Note: the PDK is modified. The flow below ran on IHP SG13G2 with a modified .lib file, in which the cells' delays, pin capacitances and power were randomly rescaled. The results are therefore not those of the original IHP SG13G2. The other PDK files (.lef, .gds, wire RC) are unchanged.

File: src/rtl/pulse_measure.sv
// pulse_measure: measures start-to-rise delay and high width of pulse_in, checks them against expected values
module pulse_measure #(
   parameter int COUNT_W        = 16,
   parameter int EXPECTED_DELAY = 5,
   parameter int EXPECTED_WIDTH = 10,
   parameter int TIMEOUT_CYCLES = 1000
) (
   input  logic               clk,
   input  logic               reset,
   input  logic               start,
   input  logic               pulse_in,
   output logic               busy,
   output logic               meas_valid,
   input  logic               meas_ready,
   output logic [COUNT_W-1:0] delay_count,
   output logic [COUNT_W-1:0] width_count,
   output logic               delay_ok,
   output logic               width_ok,
   output logic               timeout
);
   typedef enum logic [1:0] {IDLE, WAIT_RISE, MEAS_HIGH, REPORT} state_t;
   localparam logic [COUNT_W-1:0] ONE   = COUNT_W'(1);
   localparam logic [COUNT_W-1:0] TO    = COUNT_W'(TIMEOUT_CYCLES);
   localparam logic [COUNT_W-1:0] TO_M1 = COUNT_W'(TIMEOUT_CYCLES - 1);
   localparam logic [COUNT_W-1:0] EXP_D = COUNT_W'(EXPECTED_DELAY);
   localparam logic [COUNT_W-1:0] EXP_W = COUNT_W'(EXPECTED_WIDTH);
   state_t             state_q, state_d;
   logic [COUNT_W-1:0] delay_q, delay_d, width_q, width_d;
   logic               pulse_in_q, rise;
   logic               timeout_q, timeout_d, delay_ok_q, delay_ok_d, width_ok_q, width_ok_d;
   assign rise = pulse_in & ~pulse_in_q;
   always_comb begin
      state_d    = state_q;
      delay_d    = delay_q;
      width_d    = width_q;
      timeout_d  = timeout_q;
      delay_ok_d = delay_ok_q;
      width_ok_d = width_ok_q;
      case (state_q)
         IDLE: if (start) begin
            state_d    = WAIT_RISE;
            delay_d    = '0;
            width_d    = '0;
            timeout_d  = 1'b0;
            delay_ok_d = 1'b0;
            width_ok_d = 1'b0;
         end
         // The rise cycle itself is counted, so delay = rise cycle - start cycle.
         WAIT_RISE: begin
            delay_d = delay_q + ONE;
            if (rise) begin
               width_d   = ONE;
               timeout_d = (TO == ONE);
               state_d   = (TO == ONE) ? REPORT : MEAS_HIGH;
            end else if (delay_q >= TO_M1) begin
               timeout_d = 1'b1;
               state_d   = REPORT;
            end
         end
         MEAS_HIGH: if (!pulse_in) begin
            state_d = REPORT;
         end else begin
            width_d = width_q + ONE;
            if (width_q >= TO_M1) begin
               timeout_d = 1'b1;
               state_d   = REPORT;
            end
         end
         REPORT: if (meas_ready) state_d = IDLE;
         default: state_d = IDLE;
      endcase
      if (state_q != REPORT && state_d == REPORT) begin
         delay_ok_d = (delay_d == EXP_D) && !timeout_d;
         width_ok_d = (width_d == EXP_W) && !timeout_d;
      end
   end
   always_ff @(posedge clk) begin
      if (reset) begin
         state_q    <= IDLE;
         delay_q    <= '0;
         width_q    <= '0;
         timeout_q  <= 1'b0;
         delay_ok_q <= 1'b0;
         width_ok_q <= 1'b0;
         pulse_in_q <= 1'b0;
      end else begin
         state_q    <= state_d;
         delay_q    <= delay_d;
         width_q    <= width_d;
         timeout_q  <= timeout_d;
         delay_ok_q <= delay_ok_d;
         width_ok_q <= width_ok_d;
         pulse_in_q <= pulse_in;
      end
   end
   assign busy        = (state_q != IDLE);
   assign meas_valid  = (state_q == REPORT);
   assign delay_count = delay_q;
   assign width_count = width_q;
   assign delay_ok    = delay_ok_q;
   assign width_ok    = width_ok_q;
   assign timeout     = timeout_q;
endmodule

File: config.mk
export PLATFORM = ihp-sg13g2
export DESIGN_NAME = pulse_measure
export DESIGN_NICKNAME = d
export VERILOG_FILES = /design/src/rtl/pulse_measure.sv
export SDC_FILE = /design/constraint.sdc
export NUM_CORES = 1
export LEC_CHECK = 0
export ABC_CLOCK_PERIOD_IN_PS = 2140
export BUFFER_PORTS_ARGS = -buffer_cell sg13g2_buf_4
export CORE_UTILIZATION = 34
export DETAILED_ROUTE_END_ITERATION = 8
export GPL_ROUTABILITY_DRIVEN = 0
export GPL_TIMING_DRIVEN = 0
export LIB_FILES = /design/modified/sg13g2_stdcell_typ_1p20V_25C.lib
export PLACE_DENSITY = 0.56
export SETUP_SLACK_MARGIN = 0.1
export SLEW_MARGIN = 20
export SYNTH_ARGS = -nofsm -noshare
export SYNTH_HDL_FRONTEND = slang
export SYNTH_SLANG_ARGS = --single-unit
File: constraint.sdc
create_clock -name clk -period 2.14 [get_ports clk]
set_input_delay 0.214 -clock clk [delete_from_list [all_inputs] [get_ports clk]]
set_output_delay 0.214 -clock clk [all_outputs]
set_load 0.005 [all_outputs]
File: ihp-sg13g2_excerpts/config.mk
# From ihp-sg13g2/config.mk (excerpt)
# A value set with ?= is a default, which the design's own settings replace.
export DONT_USE_CELLS += \
sg13g2_lgcp_1 \
sg13g2_sighold \
sg13g2_slgcp_1 \
sg13g2_dfrbp_2
export MIN_ROUTING_LAYER    ?= Metal2
export MAX_ROUTING_LAYER    ?= Metal5
File: ihp-sg13g2_excerpts/tech.lef
# From ihp-sg13g2/lef/sg13g2_tech.lef (excerpt)
LAYER Metal2
  TYPE ROUTING ;
  DIRECTION VERTICAL ;
  PITCH 0.48 ;
  WIDTH 0.20 ;
END Metal2
LAYER Metal3
  TYPE ROUTING ;
  DIRECTION HORIZONTAL ;
  PITCH 0.42 ;
  WIDTH 0.20 ;
END Metal3
LAYER Metal4
  TYPE ROUTING ;
  DIRECTION VERTICAL ;
  PITCH 0.48 ;
  WIDTH 0.20 ;
END Metal4
LAYER Metal5
  TYPE ROUTING ;
  DIRECTION HORIZONTAL ;
  PITCH 0.42 ;
  WIDTH 0.20 ;
END Metal5
# From ihp-sg13g2/lef/sg13g2_stdcell.lef (excerpt)
SITE CoreSite
  CLASS CORE ;
  SIZE 0.48 BY 3.78 ;
END CoreSite
File: ihp-sg13g2_excerpts/setRC.tcl
# From ihp-sg13g2/setRC.tcl (excerpt)
# kohm/um and pF/um, for estimates until the routed wires are extracted.
set_layer_rc -layer Metal2 -resistance 2.53519E-03 -capacitance 1.69121E-04
set_layer_rc -layer Metal3 -resistance 1.54329E-03 -capacitance 1.82832E-04
set_layer_rc -layer Metal4 -resistance 6.31424E-04 -capacitance 1.66454E-04
set_layer_rc -layer Metal5 -resistance 6.84051E-04 -capacitance 8.57431E-05
set_wire_rc -signal -resistance 2.07259E-03 -capacitance 1.73072E-04
set_wire_rc -clock -resistance 2.48603E-03 -capacitance 1.44812E-04
File: ihp-sg13g2_excerpts/modified/cells.lib
/* Modified .lib (not the original IHP SG13G2 values) */
/* An excerpt, not the whole library; the values are the modified ones that the flow read. Cells:
   for some kinds of gate, the type with the most total area after synthesis (run 1). It also covers
   part of the worst setup path after layout (run 1). Some of that path's arcs have their delay
   table, with only the index points near the path's slews and loads. Where several tables fit an
   arc's edges, the slowest sets its delay; tables that set no delay on this path are left out.
   Further tables are examples, with their first few index points only. Everything else is left out.
   */
/* /design/modified/sg13g2_stdcell_typ_1p20V_25C.lib (modified) */
library (sg13g2_stdcell_typ_1p20V_25C) {
  delay_model : table_lookup;
  capacitive_load_unit (1,pf);
  leakage_power_unit : "1pW";
  time_unit : "1ns";
  voltage_unit : "1V";
  nom_voltage : 1.2;
  power_lut_template (POWER_7x7ds1) {
    variable_1 : input_transition_time;
    variable_2 : total_output_net_capacitance;
  }
  lu_table_template (TIMING_DELAY_7x7ds1) {
    variable_1 : input_net_transition;
    variable_2 : total_output_net_capacitance;
  }
  power_lut_template (passive_POWER_7x1ds1) {
    variable_1 : input_transition_time;
  }
  cell (sg13g2_a21oi_1) {
    area : 9.072;
    cell_leakage_power : 42.3565;
    pin (Y) {
      direction : "output";
      function : "!((A1*A2)+B1)";
      max_capacitance : 0.3;
      internal_power () {
        related_pin : "B1";
        rise_power (POWER_7x7ds1) {
          index_1 ("0.0186, 0.0966, 0.174");
          index_2 ("0.001, 0.0234, 0.039");
          values ( \
            "0.00158744, 0.00190417, 0.00187495", \
            "0.00154536, 0.00172801, 0.00176201", \
            "0.00165437, 0.00167382, 0.00171594" \
          );
        }
      }
    }
    pin (A1) {
      direction : "input";
      capacitance : 0.00373726;
      rise_capacitance : 0.00370254;
      fall_capacitance : 0.00377198;
    }
    pin (A2) {
      direction : "input";
      capacitance : 0.00378137;
      rise_capacitance : 0.00383882;
      fall_capacitance : 0.00372392;
    }
    pin (B1) {
      direction : "input";
      capacitance : 0.00356908;
      rise_capacitance : 0.00365651;
      fall_capacitance : 0.00348166;
    }
  }
  cell (sg13g2_a221oi_1) {
    area : 14.5152;
    pin (Y) {
      direction : "output";
      function : "!((A1*A2)+(B1*B2)+C1)";
      max_capacitance : 0.3;
      timing () {
        related_pin : "A2";
        timing_sense : negative_unate;
        timing_type : combinational;
        when : "(A1 * !B1 * !B2 * !C1)";
        cell_fall (TIMING_DELAY_7x7ds1) {
          index_1 ("0.0186, 0.0966, 0.174");
          index_2 ("0.001, 0.0234");
          values ( \
            "0.0618269, 0.173953", \
            "0.0990006, 0.21578", \
            "0.125523, 0.253204" \
          );
        }
      }
    }
    pin (A1) {
      direction : "input";
      capacitance : 0.00367852;
      rise_capacitance : 0.00364715;
      fall_capacitance : 0.00370989;
    }
    pin (A2) {
      direction : "input";
      capacitance : 0.00372306;
      rise_capacitance : 0.00378294;
      fall_capacitance : 0.0036632;
    }
    pin (B1) {
      direction : "input";
      capacitance : 0.00362642;
      rise_capacitance : 0.0036161;
      fall_capacitance : 0.00363673;
    }
    pin (B2) {
      direction : "input";
      capacitance : 0.00374553;
      rise_capacitance : 0.00382571;
      fall_capacitance : 0.00366537;
    }
    pin (C1) {
      direction : "input";
      capacitance : 0.00354132;
      rise_capacitance : 0.00363738;
      fall_capacitance : 0.00344525;
    }
  }
  cell (sg13g2_and2_1) {
    area : 9.072;
    cell_leakage_power : 108.712;
    pin (X) {
      direction : "output";
      function : "(A*B)";
      max_capacitance : 0.3;
      timing () {
        related_pin : "A";
        timing_sense : positive_unate;
        timing_type : combinational;
        cell_rise (TIMING_DELAY_7x7ds1) {
          index_1 ("0.0186, 0.0966");
          index_2 ("0.001, 0.0234");
          values ( \
            "0.0749162, 0.152643", \
            "0.111291, 0.190117" \
          );
        }
      }
    }
    pin (A) {
      direction : "input";
      capacitance : 0.00264426;
      rise_capacitance : 0.00264614;
      fall_capacitance : 0.00264237;
    }
    pin (B) {
      direction : "input";
      capacitance : 0.00263756;
      rise_capacitance : 0.00269308;
      fall_capacitance : 0.00258205;
    }
  }
  cell (sg13g2_buf_1) {
    area : 7.2576;
    pin (X) {
      direction : "output";
      function : "A";
      max_capacitance : 0.3;
      timing () {
        related_pin : "A";
        timing_sense : positive_unate;
        timing_type : combinational;
        cell_rise (TIMING_DELAY_7x7ds1) {
          index_1 ("0.0186, 0.0966");
          index_2 ("0.001, 0.0234");
          values ( \
            "0.0710723, 0.1649", \
            "0.118653, 0.213396" \
          );
        }
      }
    }
    pin (A) {
      direction : "input";
      capacitance : 0.00262553;
      rise_capacitance : 0.00265957;
      fall_capacitance : 0.0025915;
    }
  }
  cell (sg13g2_buf_8) {
    area : 23.5872;
    cell_leakage_power : 318.637;
    pin (X) {
      direction : "output";
      function : "A";
      max_capacitance : 2.4;
    }
    pin (A) {
      direction : "input";
      capacitance : 0.0099363;
      rise_capacitance : 0.0101023;
      fall_capacitance : 0.00977036;
    }
  }
  cell (sg13g2_dfrbpq_1) {
    area : 48.9888;
    cell_leakage_power : 311.415;
    pin (Q) {
      direction : "output";
      function : "IQ";
      max_capacitance : 0.3;
    }
    pin (CLK) {
      direction : "input";
      capacitance : 0.00376676;
      rise_capacitance : 0.00403832;
      fall_capacitance : 0.00344995;
      internal_power () {
        rise_power (passive_POWER_7x1ds1) {
          index_1 ("0.0186, 0.0966, 0.174");
          values ( \
            "0.0109363, 0.0105539, 0.01058" \
          );
        }
      }
    }
    pin (D) {
      direction : "input";
      capacitance : 0.00193068;
      rise_capacitance : 0.00191696;
      fall_capacitance : 0.00194442;
    }
    pin (RESET_B) {
      direction : "input";
      capacitance : 0.00691786;
      rise_capacitance : 0.00693136;
      fall_capacitance : 0.0069066;
    }
    ff (IQ,IQN) {
      clear : "RESET_B'";
      clocked_on : "CLK";
      next_state : "D";
    }
  }
  cell (sg13g2_dfrbpq_2) {
    area : 50.8032;
    pin (Q) {
      direction : "output";
      function : "IQ";
      max_capacitance : 0.6;
      timing () {
        related_pin : "CLK";
        timing_sense : non_unate;
        timing_type : rising_edge;
        cell_fall (TIMING_DELAY_7x7ds1) {
          index_1 ("0.0186, 0.0966, 0.174");
          index_2 ("0.001, 0.0468");
          values ( \
            "0.208495, 0.286461", \
            "0.255466, 0.333343", \
            "0.28711, 0.36498" \
          );
        }
      }
    }
    pin (CLK) {
      direction : "input";
      capacitance : 0.00377952;
      rise_capacitance : 0.00405154;
      fall_capacitance : 0.00346217;
    }
    pin (D) {
      direction : "input";
      capacitance : 0.00193566;
      rise_capacitance : 0.00192213;
      fall_capacitance : 0.00194921;
    }
    pin (RESET_B) {
      direction : "input";
      capacitance : 0.00697778;
      rise_capacitance : 0.00699187;
      fall_capacitance : 0.00696604;
    }
    ff (IQ,IQN) {
      clear : "RESET_B'";
      clocked_on : "CLK";
      next_state : "D";
    }
  }
  cell (sg13g2_inv_1) {
    area : 5.4432;
    cell_leakage_power : 23.9412;
    pin (Y) {
      direction : "output";
      function : "!(A)";
      max_capacitance : 0.3;
      timing () {
        related_pin : "A";
        timing_sense : negative_unate;
        timing_type : combinational;
        cell_rise (TIMING_DELAY_7x7ds1) {
          index_1 ("0.0186, 0.0966");
          index_2 ("0.001, 0.0234");
          values ( \
            "0.0285849, 0.118007", \
            "0.0553684, 0.177057" \
          );
        }
      }
    }
    pin (A) {
      direction : "input";
      capacitance : 0.00295347;
      rise_capacitance : 0.00300678;
      fall_capacitance : 0.00290018;
    }
  }
  cell (sg13g2_mux2_1) {
    area : 18.144;
    cell_leakage_power : 103.462;
    pin (X) {
      direction : "output";
      function : "(!S*A0)+(S*A1)";
      max_capacitance : 0.3;
      timing () {
        related_pin : "A0";
        timing_sense : positive_unate;
        timing_type : combinational;
        cell_rise (TIMING_DELAY_7x7ds1) {
          index_1 ("0.0186, 0.0966");
          index_2 ("0.001, 0.0234, 0.039");
          values ( \
            "0.0598771, 0.1134, 0.147043", \
            "0.0867929, 0.140568, 0.174284" \
          );
        }
      }
    }
    pin (A0) {
      direction : "input";
      capacitance : 0.00342008;
      rise_capacitance : 0.0034723;
      fall_capacitance : 0.00336784;
    }
    pin (A1) {
      direction : "input";
      capacitance : 0.00354807;
      rise_capacitance : 0.00360009;
      fall_capacitance : 0.00349605;
    }
    pin (S) {
      direction : "input";
      capacitance : 0.00621188;
      rise_capacitance : 0.00626881;
      fall_capacitance : 0.00615496;
    }
  }
  cell (sg13g2_nand4_1) {
    area : 10.8864;
    cell_leakage_power : 70.5103;
    pin (Y) {
      direction : "output";
      function : "!(A*B*C*D)";
      max_capacitance : 0.3;
      timing () {
        related_pin : "A";
        timing_sense : negative_unate;
        timing_type : combinational;
        cell_fall (TIMING_DELAY_7x7ds1) {
          index_1 ("0.0186, 0.0966");
          index_2 ("0.001, 0.0234, 0.039");
          values ( \
            "0.0571422, 0.23621, 0.358715", \
            "0.0832838, 0.269501, 0.392465" \
          );
        }
      }
    }
    pin (A) {
      direction : "input";
      capacitance : 0.00304329;
      rise_capacitance : 0.00307662;
      fall_capacitance : 0.00300995;
    }
    pin (B) {
      direction : "input";
      capacitance : 0.00319096;
      rise_capacitance : 0.0032934;
      fall_capacitance : 0.00308851;
    }
    pin (C) {
      direction : "input";
      capacitance : 0.00321081;
      rise_capacitance : 0.00332673;
      fall_capacitance : 0.0030949;
    }
    pin (D) {
      direction : "input";
      capacitance : 0.0031793;
      rise_capacitance : 0.00330855;
      fall_capacitance : 0.00305007;
    }
  }
  cell (sg13g2_nor2_1) {
    area : 7.2576;
    cell_leakage_power : 53.071;
    pin (Y) {
      direction : "output";
      function : "!(A+B)";
      max_capacitance : 0.3;
      internal_power () {
        related_pin : "B";
        rise_power (POWER_7x7ds1) {
          index_1 ("0.0186, 0.0966");
          index_2 ("0.001, 0.0234");
          values ( \
            "0.0025335, 0.00300736", \
            "0.00243888, 0.00272008" \
          );
        }
      }
    }
    pin (A) {
      direction : "input";
      capacitance : 0.00307109;
      rise_capacitance : 0.0030423;
      fall_capacitance : 0.00309987;
    }
    pin (B) {
      direction : "input";
      capacitance : 0.00294825;
      rise_capacitance : 0.0030227;
      fall_capacitance : 0.00287379;
    }
  }
  cell (sg13g2_nor4_2) {
    area : 21.7728;
    pin (Y) {
      direction : "output";
      function : "!(A+B+C+D)";
      max_capacitance : 0.6;
      timing () {
        related_pin : "D";
        timing_sense : negative_unate;
        timing_type : combinational;
        cell_rise (TIMING_DELAY_7x7ds1) {
          index_1 ("0.0186, 0.0966, 0.174");
          index_2 ("0.001, 0.0468");
          values ( \
            "0.0473221, 0.258335", \
            "0.0657683, 0.277804", \
            "0.0793516, 0.298555" \
          );
        }
      }
    }
    pin (A) {
      direction : "input";
      capacitance : 0.00581647;
      rise_capacitance : 0.00574927;
      fall_capacitance : 0.00588365;
    }
    pin (B) {
      direction : "input";
      capacitance : 0.00577433;
      rise_capacitance : 0.00575681;
      fall_capacitance : 0.00579185;
    }
    pin (C) {
      direction : "input";
      capacitance : 0.00572878;
      rise_capacitance : 0.00575715;
      fall_capacitance : 0.00570041;
    }
    pin (D) {
      direction : "input";
      capacitance : 0.00558931;
      rise_capacitance : 0.00577587;
      fall_capacitance : 0.00540275;
    }
  }
  cell (sg13g2_o21ai_1) {
    area : 9.072;
    cell_leakage_power : 64.5864;
    pin (Y) {
      direction : "output";
      function : "!((A1+A2)*B1)";
      max_capacitance : 0.3;
      timing () {
        related_pin : "A2";
        timing_sense : negative_unate;
        timing_type : combinational;
        cell_rise (TIMING_DELAY_7x7ds1) {
          index_1 ("0.0966, 0.174, 0.3294");
          index_2 ("0.001, 0.0234");
          values ( \
            "0.0808656, 0.231833", \
            "0.0998586, 0.263851", \
            "0.12726, 0.323373" \
          );
        }
      }
    }
    pin (A1) {
      direction : "input";
      capacitance : 0.00465274;
      rise_capacitance : 0.00478057;
      fall_capacitance : 0.00452491;
    }
    pin (A2) {
      direction : "input";
      capacitance : 0.00461003;
      rise_capacitance : 0.00486801;
      fall_capacitance : 0.00435205;
    }
    pin (B1) {
      direction : "input";
      capacitance : 0.00442929;
      rise_capacitance : 0.00455348;
      fall_capacitance : 0.0043051;
    }
  }
  cell (sg13g2_or2_1) {
    area : 9.072;
    cell_leakage_power : 76.9797;
    pin (X) {
      direction : "output";
      function : "(A+B)";
      max_capacitance : 0.3;
      timing () {
        related_pin : "A";
        timing_sense : positive_unate;
        timing_type : combinational;
        cell_rise (TIMING_DELAY_7x7ds1) {
          index_1 ("0.0186, 0.0966");
          index_2 ("0.001, 0.0234, 0.039");
          values ( \
            "0.0614397, 0.133352, 0.180694", \
            "0.101948, 0.174431, 0.22183" \
          );
        }
      }
    }
    pin (A) {
      direction : "input";
      capacitance : 0.00251812;
      rise_capacitance : 0.00250849;
      fall_capacitance : 0.00252775;
    }
    pin (B) {
      direction : "input";
      capacitance : 0.00234306;
      rise_capacitance : 0.00239594;
      fall_capacitance : 0.00229018;
    }
  }
  cell (sg13g2_tiehi) {
    area : 7.2576;
    cell_leakage_power : 22.6458;
    pin (L_HI) {
      direction : "output";
      function : "1";
    }
  }
  cell (sg13g2_xnor2_1) {
    area : 14.5152;
    cell_leakage_power : 74.0115;
    pin (Y) {
      direction : "output";
      function : "!(A^B)";
      max_capacitance : 0.3;
      timing () {
        related_pin : "A";
        timing_sense : non_unate;
        timing_type : combinational;
        cell_rise (TIMING_DELAY_7x7ds1) {
          index_1 ("0.0186, 0.0966");
          index_2 ("0.001, 0.0234, 0.039");
          values ( \
            "0.0663632, 0.227426, 0.337143", \
            "0.0999641, 0.266671, 0.376832" \
          );
        }
      }
    }
    pin (A) {
      direction : "input";
      capacitance : 0.00719589;
      rise_capacitance : 0.00723837;
      fall_capacitance : 0.00715341;
    }
    pin (B) {
      direction : "input";
      capacitance : 0.00651304;
      rise_capacitance : 0.0065403;
      fall_capacitance : 0.00648577;
    }
  }
}
The following results are with the modified .lib, not the original.
## Use of the excerpt's cells after synthesis (run 1)

Instances and area:

| cell | count | total area (um^2) |
|---|---|---|
| dfrbpq_1 | 38 | 1861.6 |
| nor2_1 | 53 | 384.7 |
| a21oi_1 | 29 | 263.1 |
| o21ai_1 | 24 | 217.7 |
| nand4_1 | 15 | 163.3 |
| mux2_1 | 7 | 127.0 |
| and2_1 | 8 | 72.6 |
| xnor2_1 | 5 | 72.6 |
| nor4_2 | 3 | 65.3 |
| inv_1 | 11 | 59.9 |
| a221oi_1 | 4 | 58.1 |
| or2_1 | 6 | 54.4 |
| buf_8 | 2 | 47.2 |
| buf_1 | 5 | 36.3 |
| tiehi | 1 | 7.3 |
| other types (18) | 108 | 1073.7 |
| total | 319 | 4564.6 |

## Worst setup path after layout (run 1), arc by arc

With extracted wires. A load is pins plus wire; the timer also models wire resistance, so a delay can differ from the table's value at that load.

- Path kind: reg2reg
- Clock arrival at the launching flip-flop: 0.3629 ns

Arcs:

| cell | arc | edge in and out | wire delay to the input (ns) | slew at the input (ns) | fanout | output load (pF) | cell delay (ns) |
|---|---|---|---|---|---|---|---|
| dfrbpq_2 | CLK->Q | rise->fall | 0.0000 | 0.0702 | 1 | 0.0116 | 0.2576 |
| buf_8 | A->X | fall->fall | 0.0001 | 0.0390 | 3 | 0.0207 | 0.1140 |
| buf_8 | A->X | fall->fall | 0.0001 | 0.0339 | 8 | 0.0432 | 0.1215 |
| nor2b_2 | B_N->Y | fall->fall | 0.0008 | 0.0443 | 5 | 0.0208 | 0.0820 |
| a22oi_1 | A1->Y | fall->rise | 0.0002 | 0.0376 | 2 | 0.0192 | 0.1891 |
| buf_2 | A->X | rise->rise | 0.0003 | 0.2170 | 2 | 0.0082 | 0.1987 |
| buf_1 | A->X | rise->rise | 0.0001 | 0.0524 | 1 | 0.0063 | 0.1140 |
| a221oi_1 | A2->Y | rise->fall | 0.0001 | 0.0511 | 2 | 0.0104 | 0.1251 |
| a21o_1 | B1->X | fall->fall | 0.0001 | 0.1515 | 1 | 0.0125 | 0.1938 |
| nor4_2 | D->Y | fall->rise | 0.0002 | 0.0628 | 1 | 0.0065 | 0.0833 |
| nand4_1 | A->Y | rise->fall | 0.0001 | 0.0904 | 1 | 0.0088 | 0.1460 |
| o21ai_1 | A2->Y | fall->rise | 0.0001 | 0.1353 | 1 | 0.0055 | 0.1219 |

- Arrival time: 2.1121 ns
- Required time: 2.3380 ns
- Setup slack: 0.2259 ns

The following results are with the modified .lib, not the original.
==> results of run 1 <==
==> Yosys cell counts (all sizes together) <==
cell type / number
a221oi: 4
nand4: 15
xnor2: 5
tiehi: 1
nor3: 12
nand3b: 2
inv: 12
nor4: 9
buf: 14
and3: 3
nand2b: 5
a22oi: 12
and4: 1
mux2: 7
dfrbpq: 38
nand3: 17
a21oi: 29
a21o: 7
or3: 1
mux4: 1
o21ai: 24
or2: 6
or4: 1
nor2b: 11
nor2: 53
nand2: 21
and2: 8
==> cells by family after synthesis <==
| logic type | Yosys count | synth area share, % |
|---|---|---|
| AO/OA/AOI/OAI | 76 | 16.6 |
| XOR/XNOR | 5 | 1.59 |
| buffers and inverters | 26 | 4.93 |
| flip-flops | 38 | 40.8 |
| multiplexers | 8 | 3.62 |
| other | 1 | 0.159 |
| AND/OR/NAND/NOR | 165 | 32.3 |
==> critical path, delay by kind of cell (launching register included) <==
family	cells	cell delay (ns)
AND/OR/NAND/NOR	3	0.31
AO/OA/AOI/OAI	4	0.63
flip-flops	1	0.26
buffers and inverters	4	0.54
==> repair_timing <==
action	in CTS	in global routing
resized for setup	15	13
endpoints found under the setup margin	11	2
setup buffers	4	10
hold buffers	0	0
pin swaps	5	9
==> registers in the layout, indices dropped and copies added (netlist names) <==
signal	count
width_count	16
delay_ok	1
delay_count	16
state_q	2
pulse_in_q	1
width_ok	1
timeout	1
==> stage by stage <==
stage	setup slack, ns	std cells	cell area, um2	TNS (ns)
floorplan	0.575	356	4830	0
global placement	0.262	397	5430	0
detailed placement	-0.369	415	5560	-1.20
CTS	0.0951	430	5810	0
global route	0.105	440	5950	0
finish	0.226	440	5950	0
==> power by group through the flow <==
stage | clock network [W] | logic (W) | registers [W]
global route | 0.000421 | 0.000181 | 0.000954
floorplan | 0 | 0.0000939 | 0.000973
global placement | 0 | 0.000135 | 0.000975
CTS | 0.000390 | 0.000153 | 0.000954
detailed placement | 0 | 0.000144 | 0.000975
finish | 0.000374 | 0.000164 | 0.000956
==> layout make-up <==
type	instances	area share (%)
plain buffers	14	2.90
multi-input cells	254	41.6
inverters	12	1.13
tie cells	38	4.64
repair buffers	73	15.6
clock buffers	11	2.68
flip-flops and latches	38	31.5
==> path summary, 6_finish.rpt <==
kind / startpoint / endpoint / slack, ns / cells past startpoint
setup reg to reg: state_q[0]$_SDFF_PP0_ / width_ok$_SDFFE_PP0P_ / 0.23 / 11
hold / removal: meas_ready / state_q[1]$_SDFF_PP0_ / 0.13 / 4
hold reg to reg: delay_ok$_SDFFE_PP0P_ / delay_ok$_SDFFE_PP0P_ / 0.37 / 2
setup / recovery: state_q[0]$_SDFF_PP0_ / width_ok$_SDFFE_PP0P_ / 0.23 / 11
==> metal layers <==
metal | GRT usage (%) | share of wire, % | wire [um]
Metal5 | 0 | 0.11 | 12
Metal3 | 9.74 | 42 | 4570
Metal4 | 0.548 | 5.9 | 648
Metal2 | 17.5 | 52 | 5720
==> summary.md, run 1 <==
| Metric | Value |
|---|---|
| Global-route wire length before repair | `about 17,000 um` |
| N_diodes | `0` |
| Sw Share | `around 22%` |
| Number of global-route vias before repair | `2,642` |
| Util after Layout | `a little under half` |
| Worst path cell trace | `buf_8, buf_8, nor2b_2, a22oi_1, buf_2, buf_1, a221oi_1, a21o_1, nor4_2, nand4_1, o21ai_1` |
| CP Max Fanout | `8` |
| GR Util All Layers | `6.71%` |
| Tmin final | `roughly 1.9 ns` |
| Gate power share | `a little over a tenth` |
| Outcome | `finished clean` |
| Final #Nets | `around 450` |
| Synthesis-stage register bit count | `38` |
| CTS Buffer Depth | `2` |
| # Taps | `0` |
| Root buf cell | `buf_4` |
| CTS Buf Count | `9` |
| Startpoint type of the worst setup path | `flip-flop` |
| Post-route DRC | `0` |
| Die area | `around 23,000 um2` |
| Syn avg cell area | `roughly 14 um2` |
| Hold Path Class | `input pin to flip-flop` |
| H-tree depth | `3` |
| Cell Pwr Density | `251 nW/um2` |
| Worst slew pin tran | `approximately 0.31 ns` |
| Distinct cells, synth | `33` |
| Total gr overflow | `0` |
| Chip height | `151 um` |
| Slowest stage delay, CP | `between 0.2 and 0.3 ns` |
| Horiz. Die Dim | `between 150 and 200 um` |
| Largest net degree at the start of global routing | `9` |
| Max Transition Viols Final | `0` |
| Leading cell type in the layout, fill and taps excluded | `buf_4` |
| Fin crit share | `89.4%` |
| Via count | `about 2,700` |
| Seq pwr share | `64.0%` |
| Synth Warn # | `1` |
| Post-DP HPWL | `roughly 8400 um` |
| TritonCTS clock tree | `done` |
| Fillers | `roughly 830` |
| Multi-input gate area | `2470 um2` |
| Worst VDD drop | `between 3 and 4 mV` |
| Wire per inst | `about 25 um` |
| CP endpoint kind | `flip-flop` |
| Post-synthesis instance total | `around 320` |
| Int Pwr | `0.00117 W` |
| Clk pin slew, worst setup/hold paths | `roughly 0.07 ns` |
| Ranking of synthesized cells by area | `dfrbpq_1, nor2_1, a21oi_1` |
| Cell mode on critical path | `buf_8` |
| Slowest CP cell | `dfrbpq_2` |
| Pins over their fanout limit | `0` |
| Clk pwr share | `about a quarter` |
| Worst skew pair latency | `0.37 ns` |
| Switching power | `around 0.00032 W` |
| Area growth from synthesis to layout | `30.3%` |
| Initial DRC Count | `237` |
| WP data required | `2.34 ns` |
| Port bufs | `41` |
| CP arrival | `about 2.1 ns` |
| Post-synthesis sequential area ratio | `about two fifths` |
| Total design power | `approximately 0.0015 W` |
| Final hold vios | `0` |
| Core area | `13,100 um2` |
| Synthesized cell area | `around 4600 um2` |
| Final WL | `10,900 um` |
| Detail Route Antenna Nets | `0` |
| Pleak | `a little under 200 nW` |
| # setup viols final | `0` |
| # Max-Cap Violations | `0` |
| Yosys top cell area share | `around two fifths` |
| Setup CP Type | `flip-flop to flip-flop` |
| Highest-count cells in the layout ignoring fill and taps | `buf_4, nor2_1, tiehi` |
| Final Skew | `between 0.008 and 0.009 ns` |
| Io pins | `between 40 and 50` |
| RSZ-0062 raised after global routing | `no` |
| Smallest hold slack | `0.129 ns` |
| Fmax | `approximately 520 MHz` |
| Drt first pass iters | `4` |
| Reg area | `roughly 1900 um2` |
| Initial core utilization | `approximately a third` |
| Share of cells above drive strength 1 | `a little under a fifth` |
| Slew headroom | `between 80 and 90%` |
| Via/cell ratio | `6.04` |
| Post-synth top area cell | `dfrbpq_1` |
| # rows | `30` |
| Initial antenna violation count | `0` |
| Clk sinks | `38` |
Power figures use the tool's default switching activity.
==> inputs of run 2 (changes only) <==
--- a/config.mk
+++ b/config.mk
@@ -5,14 +5,14 @@
 export SDC_FILE = /design/constraint.sdc
 export NUM_CORES = 1
 export LEC_CHECK = 0
-export ABC_CLOCK_PERIOD_IN_PS = 2140
+export ABC_CLOCK_PERIOD_IN_PS = 1600
 export BUFFER_PORTS_ARGS = -buffer_cell sg13g2_buf_4
 export CORE_UTILIZATION = 34
 export DETAILED_ROUTE_END_ITERATION = 8
 export GPL_ROUTABILITY_DRIVEN = 0
 export GPL_TIMING_DRIVEN = 0
 export LIB_FILES = /design/modified/sg13g2_stdcell_typ_1p20V_25C.lib
-export PLACE_DENSITY = 0.56
+export PLACE_DENSITY = 0.58
 export SETUP_SLACK_MARGIN = 0.1
 export SLEW_MARGIN = 20
 export SYNTH_ARGS = -nofsm -noshare
==> constraint.sdc (replaced) <==
create_clock -name clk -period 1.6 [get_ports clk]
set_input_delay 0.16 -clock clk [delete_from_list [all_inputs] [get_ports clk]]
set_output_delay 0.16 -clock clk [all_outputs]
set_load 0.005 [all_outputs]
The following results are with the modified .lib, not the original.
==> run 2 against run 1 <==
The run now ends with negative setup slack unresolved. Clock power is 43% higher. Final cell count up 9.5%. Sequential power increased by 34%. Largest power group unchanged. Wire length grew 9.7%. Worst hold slack worse by 0.054 ns. Critical path depth did not move. Total power rose by 43%. Maximum frequency increased by 5.0%. Critical endpoint unchanged. Via count up 4.8%. Utilization rose by 6.8 points. Highest routed layer is now Metal4.
==> summary.md, run 2 (same netlist as run 1, synthesis figures left out) <==
| Metric | Value |
|---|---|
| Slowest CP cell | `dfrbpq_2` |
| Highest-count cells in the layout ignoring fill and taps | `buf_4, nor2_1, buf_1` |
| # Max-Cap Violations | `0 (unchanged)` |
| Post-route DRC | `0 (unchanged)` |
| Max Transition Viols Final | `0 (unchanged)` |
| Final WL | `12,000 um (+9.7%)` |
| Horiz. Die Dim | `151 um (unchanged)` |
| Area growth from synthesis to layout | `49.6%` |
| # rows | `30 (unchanged)` |
| Global-route wire length before repair | `18,700 um (+10%)` |
| Total gr overflow | `0 (unchanged)` |
| Die area | `22,800 um2 (unchanged)` |
| Final hold vios | `0 (unchanged)` |
| Clk pin slew, worst setup/hold paths | `0.07 ns (about the same)` |
| Failing checks | `negative setup slack` |
| Pre-CTS WS | `-0.816 ns (-0.447 ns)` |
| Clk sinks | `38 (unchanged)` |
| Core area | `13,100 um2 (unchanged)` |
| Worst setup margin | `-0.223 ns (-0.449 ns)` |
| Pins over their fanout limit | `0 (unchanged)` |
| Startpoint type of the worst setup path | `flip-flop` |
| Via count | `2,786 (+4.8%)` |
| Drt first pass iters | `4 (unchanged)` |
| Final #Nets | `482 (+8.3%)` |
| Share of cells above drive strength 1 | `27.0% (+8.1 points)` |
| Slew headroom | `86.3% (-1.2 points)` |
| Worst path cell trace | `buf_8, buf_16, buf_2, buf_8, nor2b_2, a22oi_1, nor4_1, nand3_1, nor4_2, nand4_1, o21ai_1` |
| Root buf cell | `buf_4` |
| CP Max Fanout | `6 (-2)` |
| CTS Buf Count | `9 (unchanged)` |
| Total design power | `0.00213 W (+43%)` |
| Slowest stage delay, CP | `0.25 ns (about the same)` |
| Initial core utilization | `34.9% (unchanged)` |
| Setup_tns | `-0.595 ns (-0.595 ns)` |
| Cell mode on critical path | `buf_8` |
| Worst skew pair latency | `0.37 ns (about the same)` |
| Number of global-route vias before repair | `2,875 (+8.8%)` |
| Smallest hold slack | `0.0751 ns (-0.0535 ns)` |
| # setup viols final | `9 (+9)` |
| Worst VDD drop | `3.00 mV (-4.1%)` |
| Wire per inst | `24.9 um (+0.11%)` |
| Worst slew pin tran | `0.342 ns (+0.0300 ns)` |
| Port bufs | `41 (unchanged)` |
| Initial antenna violation count | `0 (unchanged)` |
| Hold Path Class | `input pin to flip-flop` |
| H-tree depth | `3 (unchanged)` |
| Fmax | `549 MHz (+5.0%)` |
| Tmin final | `1.82 ns (-0.0912 ns)` |
| Io pins | `42 (unchanged)` |
| RSZ-0062 raised after global routing | `yes` |
| Leading cell type in the layout, fill and taps excluded | `buf_4` |
| CP endpoint kind | `flip-flop` |
| Pleak | `183 nW (-5.4%)` |
| Initial DRC Count | `145 (-39%)` |
| WP data required | `1.81 ns (-0.53 ns)` |
| Outcome | `complete, but fails checks` |
| Cell Pwr Density | `312 nW/um2 (+24%)` |
| GR Util All Layers | `7.29% (+0.58 points)` |
| Setup CP Type | `flip-flop to flip-flop` |
| Fin crit share | `114% (+24 points)` |
| CTS Buffer Depth | `2 (unchanged)` |
| TritonCTS clock tree | `done` |
| Final Skew | `0.0101 ns (+0.00123 ns)` |
| Via/cell ratio | `5.78 (-4.4%)` |
| # Taps | `0 (unchanged)` |
| Largest net degree at the start of global routing | `9 (unchanged)` |
| Detail Route Antenna Nets | `0 (unchanged)` |
| Chip height | `151 um (unchanged)` |
| Post-DP HPWL | `8300 um (-1.5%)` |
| CP arrival | `2.04 ns (-0.07 ns)` |
| N_diodes | `0 (unchanged)` |
run 2: cell types whose count changed in the layout (fill, tap and decap cells not counted), sizes merged:
cell	delta
buf	+42
run 2: through the flow:
step	util, %	instances	area, um2
after floorplan	-	356	4840
after global placement	41.6	397	5440
after detailed placement	42.6	415	5570
after CTS	49.6	470	6470
after global routing	52.3	482	6830
final	52.3	482	6830
run 2: timing repair:
action / in CTS / in global routing
resized for setup: 59 / 40
hold buffers: 0 / 0
setup buffers: 40 / 15
pin swaps: 23 / 19
setup endpoints to repair: 37 / 33
run 2: path summary, 6_finish.rpt:
kind	from	slack, ns	cells after the start	endpoint
max	state_q[0]$_SDFF_PP0_	-0.22	11	width_ok$_SDFFE_PP0P_
min	meas_ready	0.08	4	state_q[1]$_SDFF_PP0_
max reg2reg	state_q[0]$_SDFF_PP0_	-0.22	11	width_ok$_SDFFE_PP0P_
min reg2reg	delay_count[10]$_SDFF_PP0_	0.38	2	delay_count[10]$_SDFF_PP0_
run 2: final cells by class:
type / instances / area, um2
Buffer: 14 / 234
Clock buffer: 16 / 196
Fill cell: 765 / 6230
Inverter: 12 / 70.8
Multi-Input combinational cell: 254 / 2590
Sequential cell: 38 / 1880
Tie cell: 38 / 276
Timing Repair Buffer: 110 / 1590
run 2: per-layer routing:
| layer | global-route usage (%) | vias up | wire length (um) |
|---|---|---|---|
| Metal5 | 0 | - | 0 |
| Metal4 | 0.467 | 0 | 581 |
| Metal3 | 11.4 | 97 | 5110 |
| Metal2 | 18.1 | 1232 | 6320 |
| Metal1 | - | 1457 | - |
run 2: where the power goes:
part / switching (W) / total [W] / internal [W]
clock: 0.000290 / 0.000535 / 0.000245
combinational: 0.000170 / 0.000319 / 0.000149
sequential: 0.00000594 / 0.00128 / 0.00127
run 2: worst max-delay path, delay by kind of cell (launching register included):
family / cells / cell delay (ns)
AOI/OAI and AO/OA: 2 / 0.26
buffers and inverters: 4 / 0.47
DFF: 1 / 0.25
and+or+nand+nor: 5 / 0.70
==> inputs of run 3 (changes only) <==
--- a/config.mk
+++ b/config.mk
@@ -5,14 +5,16 @@
 export SDC_FILE = /design/constraint.sdc
 export NUM_CORES = 1
 export LEC_CHECK = 0
-export ABC_CLOCK_PERIOD_IN_PS = 1600
+export ABC_CLOCK_PERIOD_IN_PS = 2200
 export BUFFER_PORTS_ARGS = -buffer_cell sg13g2_buf_4
+export CELL_PAD_IN_SITES_DETAIL_PLACEMENT = 1
+export CELL_PAD_IN_SITES_GLOBAL_PLACEMENT = 1
 export CORE_UTILIZATION = 34
 export DETAILED_ROUTE_END_ITERATION = 8
 export GPL_ROUTABILITY_DRIVEN = 0
 export GPL_TIMING_DRIVEN = 0
 export LIB_FILES = /design/modified/sg13g2_stdcell_typ_1p20V_25C.lib
-export PLACE_DENSITY = 0.58
+export PLACE_DENSITY = 0.68
 export SETUP_SLACK_MARGIN = 0.1
 export SLEW_MARGIN = 20
 export SYNTH_ARGS = -nofsm -noshare
==> constraint.sdc (replaced) <==
create_clock -name clk -period 2.2 [get_ports clk]
set_input_delay 0.22 -clock clk [delete_from_list [all_inputs] [get_ports clk]]
set_output_delay 0.22 -clock clk [all_outputs]
set_load 0.005 [all_outputs]
The following results are with the modified .lib, not the original.
==> run 3 against run 2 <==
The run now ends clean. Total power shrank 32%. Sequential cell count did not move. Register-to-register slack better by 0.47 ns. Cell area is 13% lower. Critical endpoint is now delay_ok$_SDFFE_PP0P_. Worst setup slack gained 0.47 ns. First-iteration DRC count increased by 28%. Non-clock buffer count is 37 lower. Largest cell class unchanged. Critical path depth decreased by 2. Sequential power decreased by 27%. Worst hold slack better by 0.060 ns. Global-route usage is 0.24 points higher. Maximum frequency decreased by 6.4%.
==> summary.md, run 3 (same netlist as run 1, synthesis figures left out) <==
| Metric | Value |
|---|---|
| Clk sinks | `38 (unchanged)` |
| H-tree depth | `3 (unchanged)` |
| RSZ-0062 raised after global routing | `yes` |
| # rows | `30 (unchanged)` |
| Root buf cell | `buf_4` |
| Final WL | `12,000 um (-0.27%)` |
| Initial antenna violation count | `0 (unchanged)` |
| Worst VDD drop | `2.89 mV (-3.8%)` |
| Total design power | `0.00146 W (-32%)` |
| Design Area, Final | `5940 um2 (-13%)` |
| CTS Buf Count | `9 (unchanged)` |
| Drt first pass iters | `4 (unchanged)` |
| Max Transition Viols Final | `0 (unchanged)` |
| Horiz. Die Dim | `151 um (unchanged)` |
| Placed Instances | `415 (unchanged)` |
| CTS Buffer Depth | `2 (unchanged)` |
| Fillers | `961 (+26%)` |
| Final #Nets | `445 (-7.7%)` |
| Number of global-route vias before repair | `2,755 (-4.2%)` |
| GR Util All Layers | `7.53% (+0.24 points)` |
| Pleak | `179 nW (-2.3%)` |
| Pins over their fanout limit | `0 (unchanged)` |
| Initial DRC Count | `185 (+28%)` |
| Fmax | `513 MHz (-6.4%)` |
| Post-route DRC | `0 (unchanged)` |
| N_diodes | `0 (unchanged)` |
| Area after DPL | `5560 um2 (-0.13%)` |
| Total gr overflow | `0 (unchanged)` |
| Via/cell ratio | `6.13 (+6.1%)` |
| Worst slew pin tran | `0.345 ns (+0.00232 ns)` |
| Smallest hold slack | `0.135 ns (+0.0600 ns)` |
| Post-DP HPWL | `9200 um (+11%)` |
| Worst skew pair latency | `0.38 ns (about the same)` |
| Chip height | `151 um (unchanged)` |
| TritonCTS clock tree | `done` |
| Fin crit share | `88.6% (-25 points)` |
| # Max-Cap Violations | `0 (unchanged)` |
| Port bufs | `41 (unchanged)` |
| Wire per inst | `27.2 um (+9.3%)` |
| # setup viols final | `0 (-9)` |
| Area growth from synthesis to layout | `30.0%` |
| CP arrival | `2.15 ns (+0.11 ns)` |
| Post-Layout Cell Count | `440 (-8.7%)` |
| Startpoint type of the worst setup path | `flip-flop` |
| Util after Layout | `45.4% (-6.8 points)` |
| Tmin final | `1.95 ns (+0.126 ns)` |
| Highest-count cells in the layout ignoring fill and taps | `buf_4, nor2_1, tiehi` |
| Largest net degree at the start of global routing | `9 (unchanged)` |
| Outcome | `finished clean` |
| Leading cell type in the layout, fill and taps excluded | `buf_4` |
| # Taps | `0 (unchanged)` |
| Die area | `22,800 um2 (unchanged)` |
| CP endpoint kind | `flip-flop` |
| Share of cells above drive strength 1 | `18.6% (-8.3 points)` |
| Core area | `13,100 um2 (unchanged)` |
| WP data required | `2.41 ns (+0.60 ns)` |
| Global-route wire length before repair | `18,900 um (+0.81%)` |
| Via count | `2,698 (-3.2%)` |
| CP Max Fanout | `8 (+2)` |
| Io pins | `42 (unchanged)` |
| Detail Route Antenna Nets | `0 (unchanged)` |
| Cell Pwr Density | `246 nW/um2 (-21%)` |
| CTS Hold Bufs | `0 (unchanged)` |
| Slew headroom | `86.3% (-0.093 points)` |
| Final Skew | `0.00967 ns (-0.000442 ns)` |
| Hold Path Class | `input pin to flip-flop` |
| Setup CP Type | `flip-flop to flip-flop` |
| Initial core utilization | `34.9% (unchanged)` |
| Final hold vios | `0 (unchanged)` |
| Clk pin slew, worst setup/hold paths | `0.08 ns (about the same)` |
## run 3: where the power goes
part	internal [W]	switching (W)
clock	0.000157	0.000210
combinational	0.0000584	0.000104
sequential	0.000924	0.00000603
## run 3: final timing paths
kind / from / to / slack (ns) / cells past startpoint
max reg2reg: delay_count[0]$_SDFF_PP0_ / delay_ok$_SDFFE_PP0P_ / 0.25 / 9
min reg2reg: width_ok$_SDFFE_PP0P_ / width_ok$_SDFFE_PP0P_ / 0.37 / 2
min: meas_ready / state_q[1]$_SDFF_PP0_ / 0.14 / 4
max: delay_count[0]$_SDFF_PP0_ / delay_ok$_SDFFE_PP0P_ / 0.25 / 9
## run 3: critical path, stage by stage, from the launching register on
cell and delay, ns:
dfrbpq_2 0.33, nand3_1 0.17, buf_4 0.18, buf_1 0.21, nor4_2 0.15, a21o_1 0.17
a22oi_1 0.10, nor4_1 0.14, nand4_1 0.20, o21ai_1 0.12
## run 3: layer usage
layer	global-route usage (%)	routed length (um)
Metal2	20.5	6860
Metal3	10.7	4770
Metal4	0.0609	342
Metal5	0	0
## run 3: layout make-up
type / count / area, um2 / share of cell area [%]
Inverter: 12 / 67.1 / 1.13
Tie cell: 38 / 276 / 4.65
Clock buffer: 11 / 160 / 2.69
Sequential cell: 38 / 1870 / 31.5
Multi-Input combinational cell: 254 / 2470 / 41.7
Buffer: 14 / 163 / 2.75
Timing Repair Buffer: 73 / 925 / 15.6
## run 3: metrics by stage
| stage | TNS [ns] | setup slack [ns] |
|---|---|---|
| 6_report | 0 | 0.252 |
| 5_1_grt | 0 | 0.0965 |
| 4_1_cts | 0 | 0.117 |
| 3_5_place_dp | -0.940 | -0.336 |
| 3_3_place_gp | 0 | 0.284 |
| 2_1_floorplan | 0 | 0.635 |
## run 3: repair_timing
item / CTS / global route
pin swaps: 4 / 10
setup buffers: 3 / 11
setup endpoints to repair: 11 / 2
gates resized for setup: 14 / 13
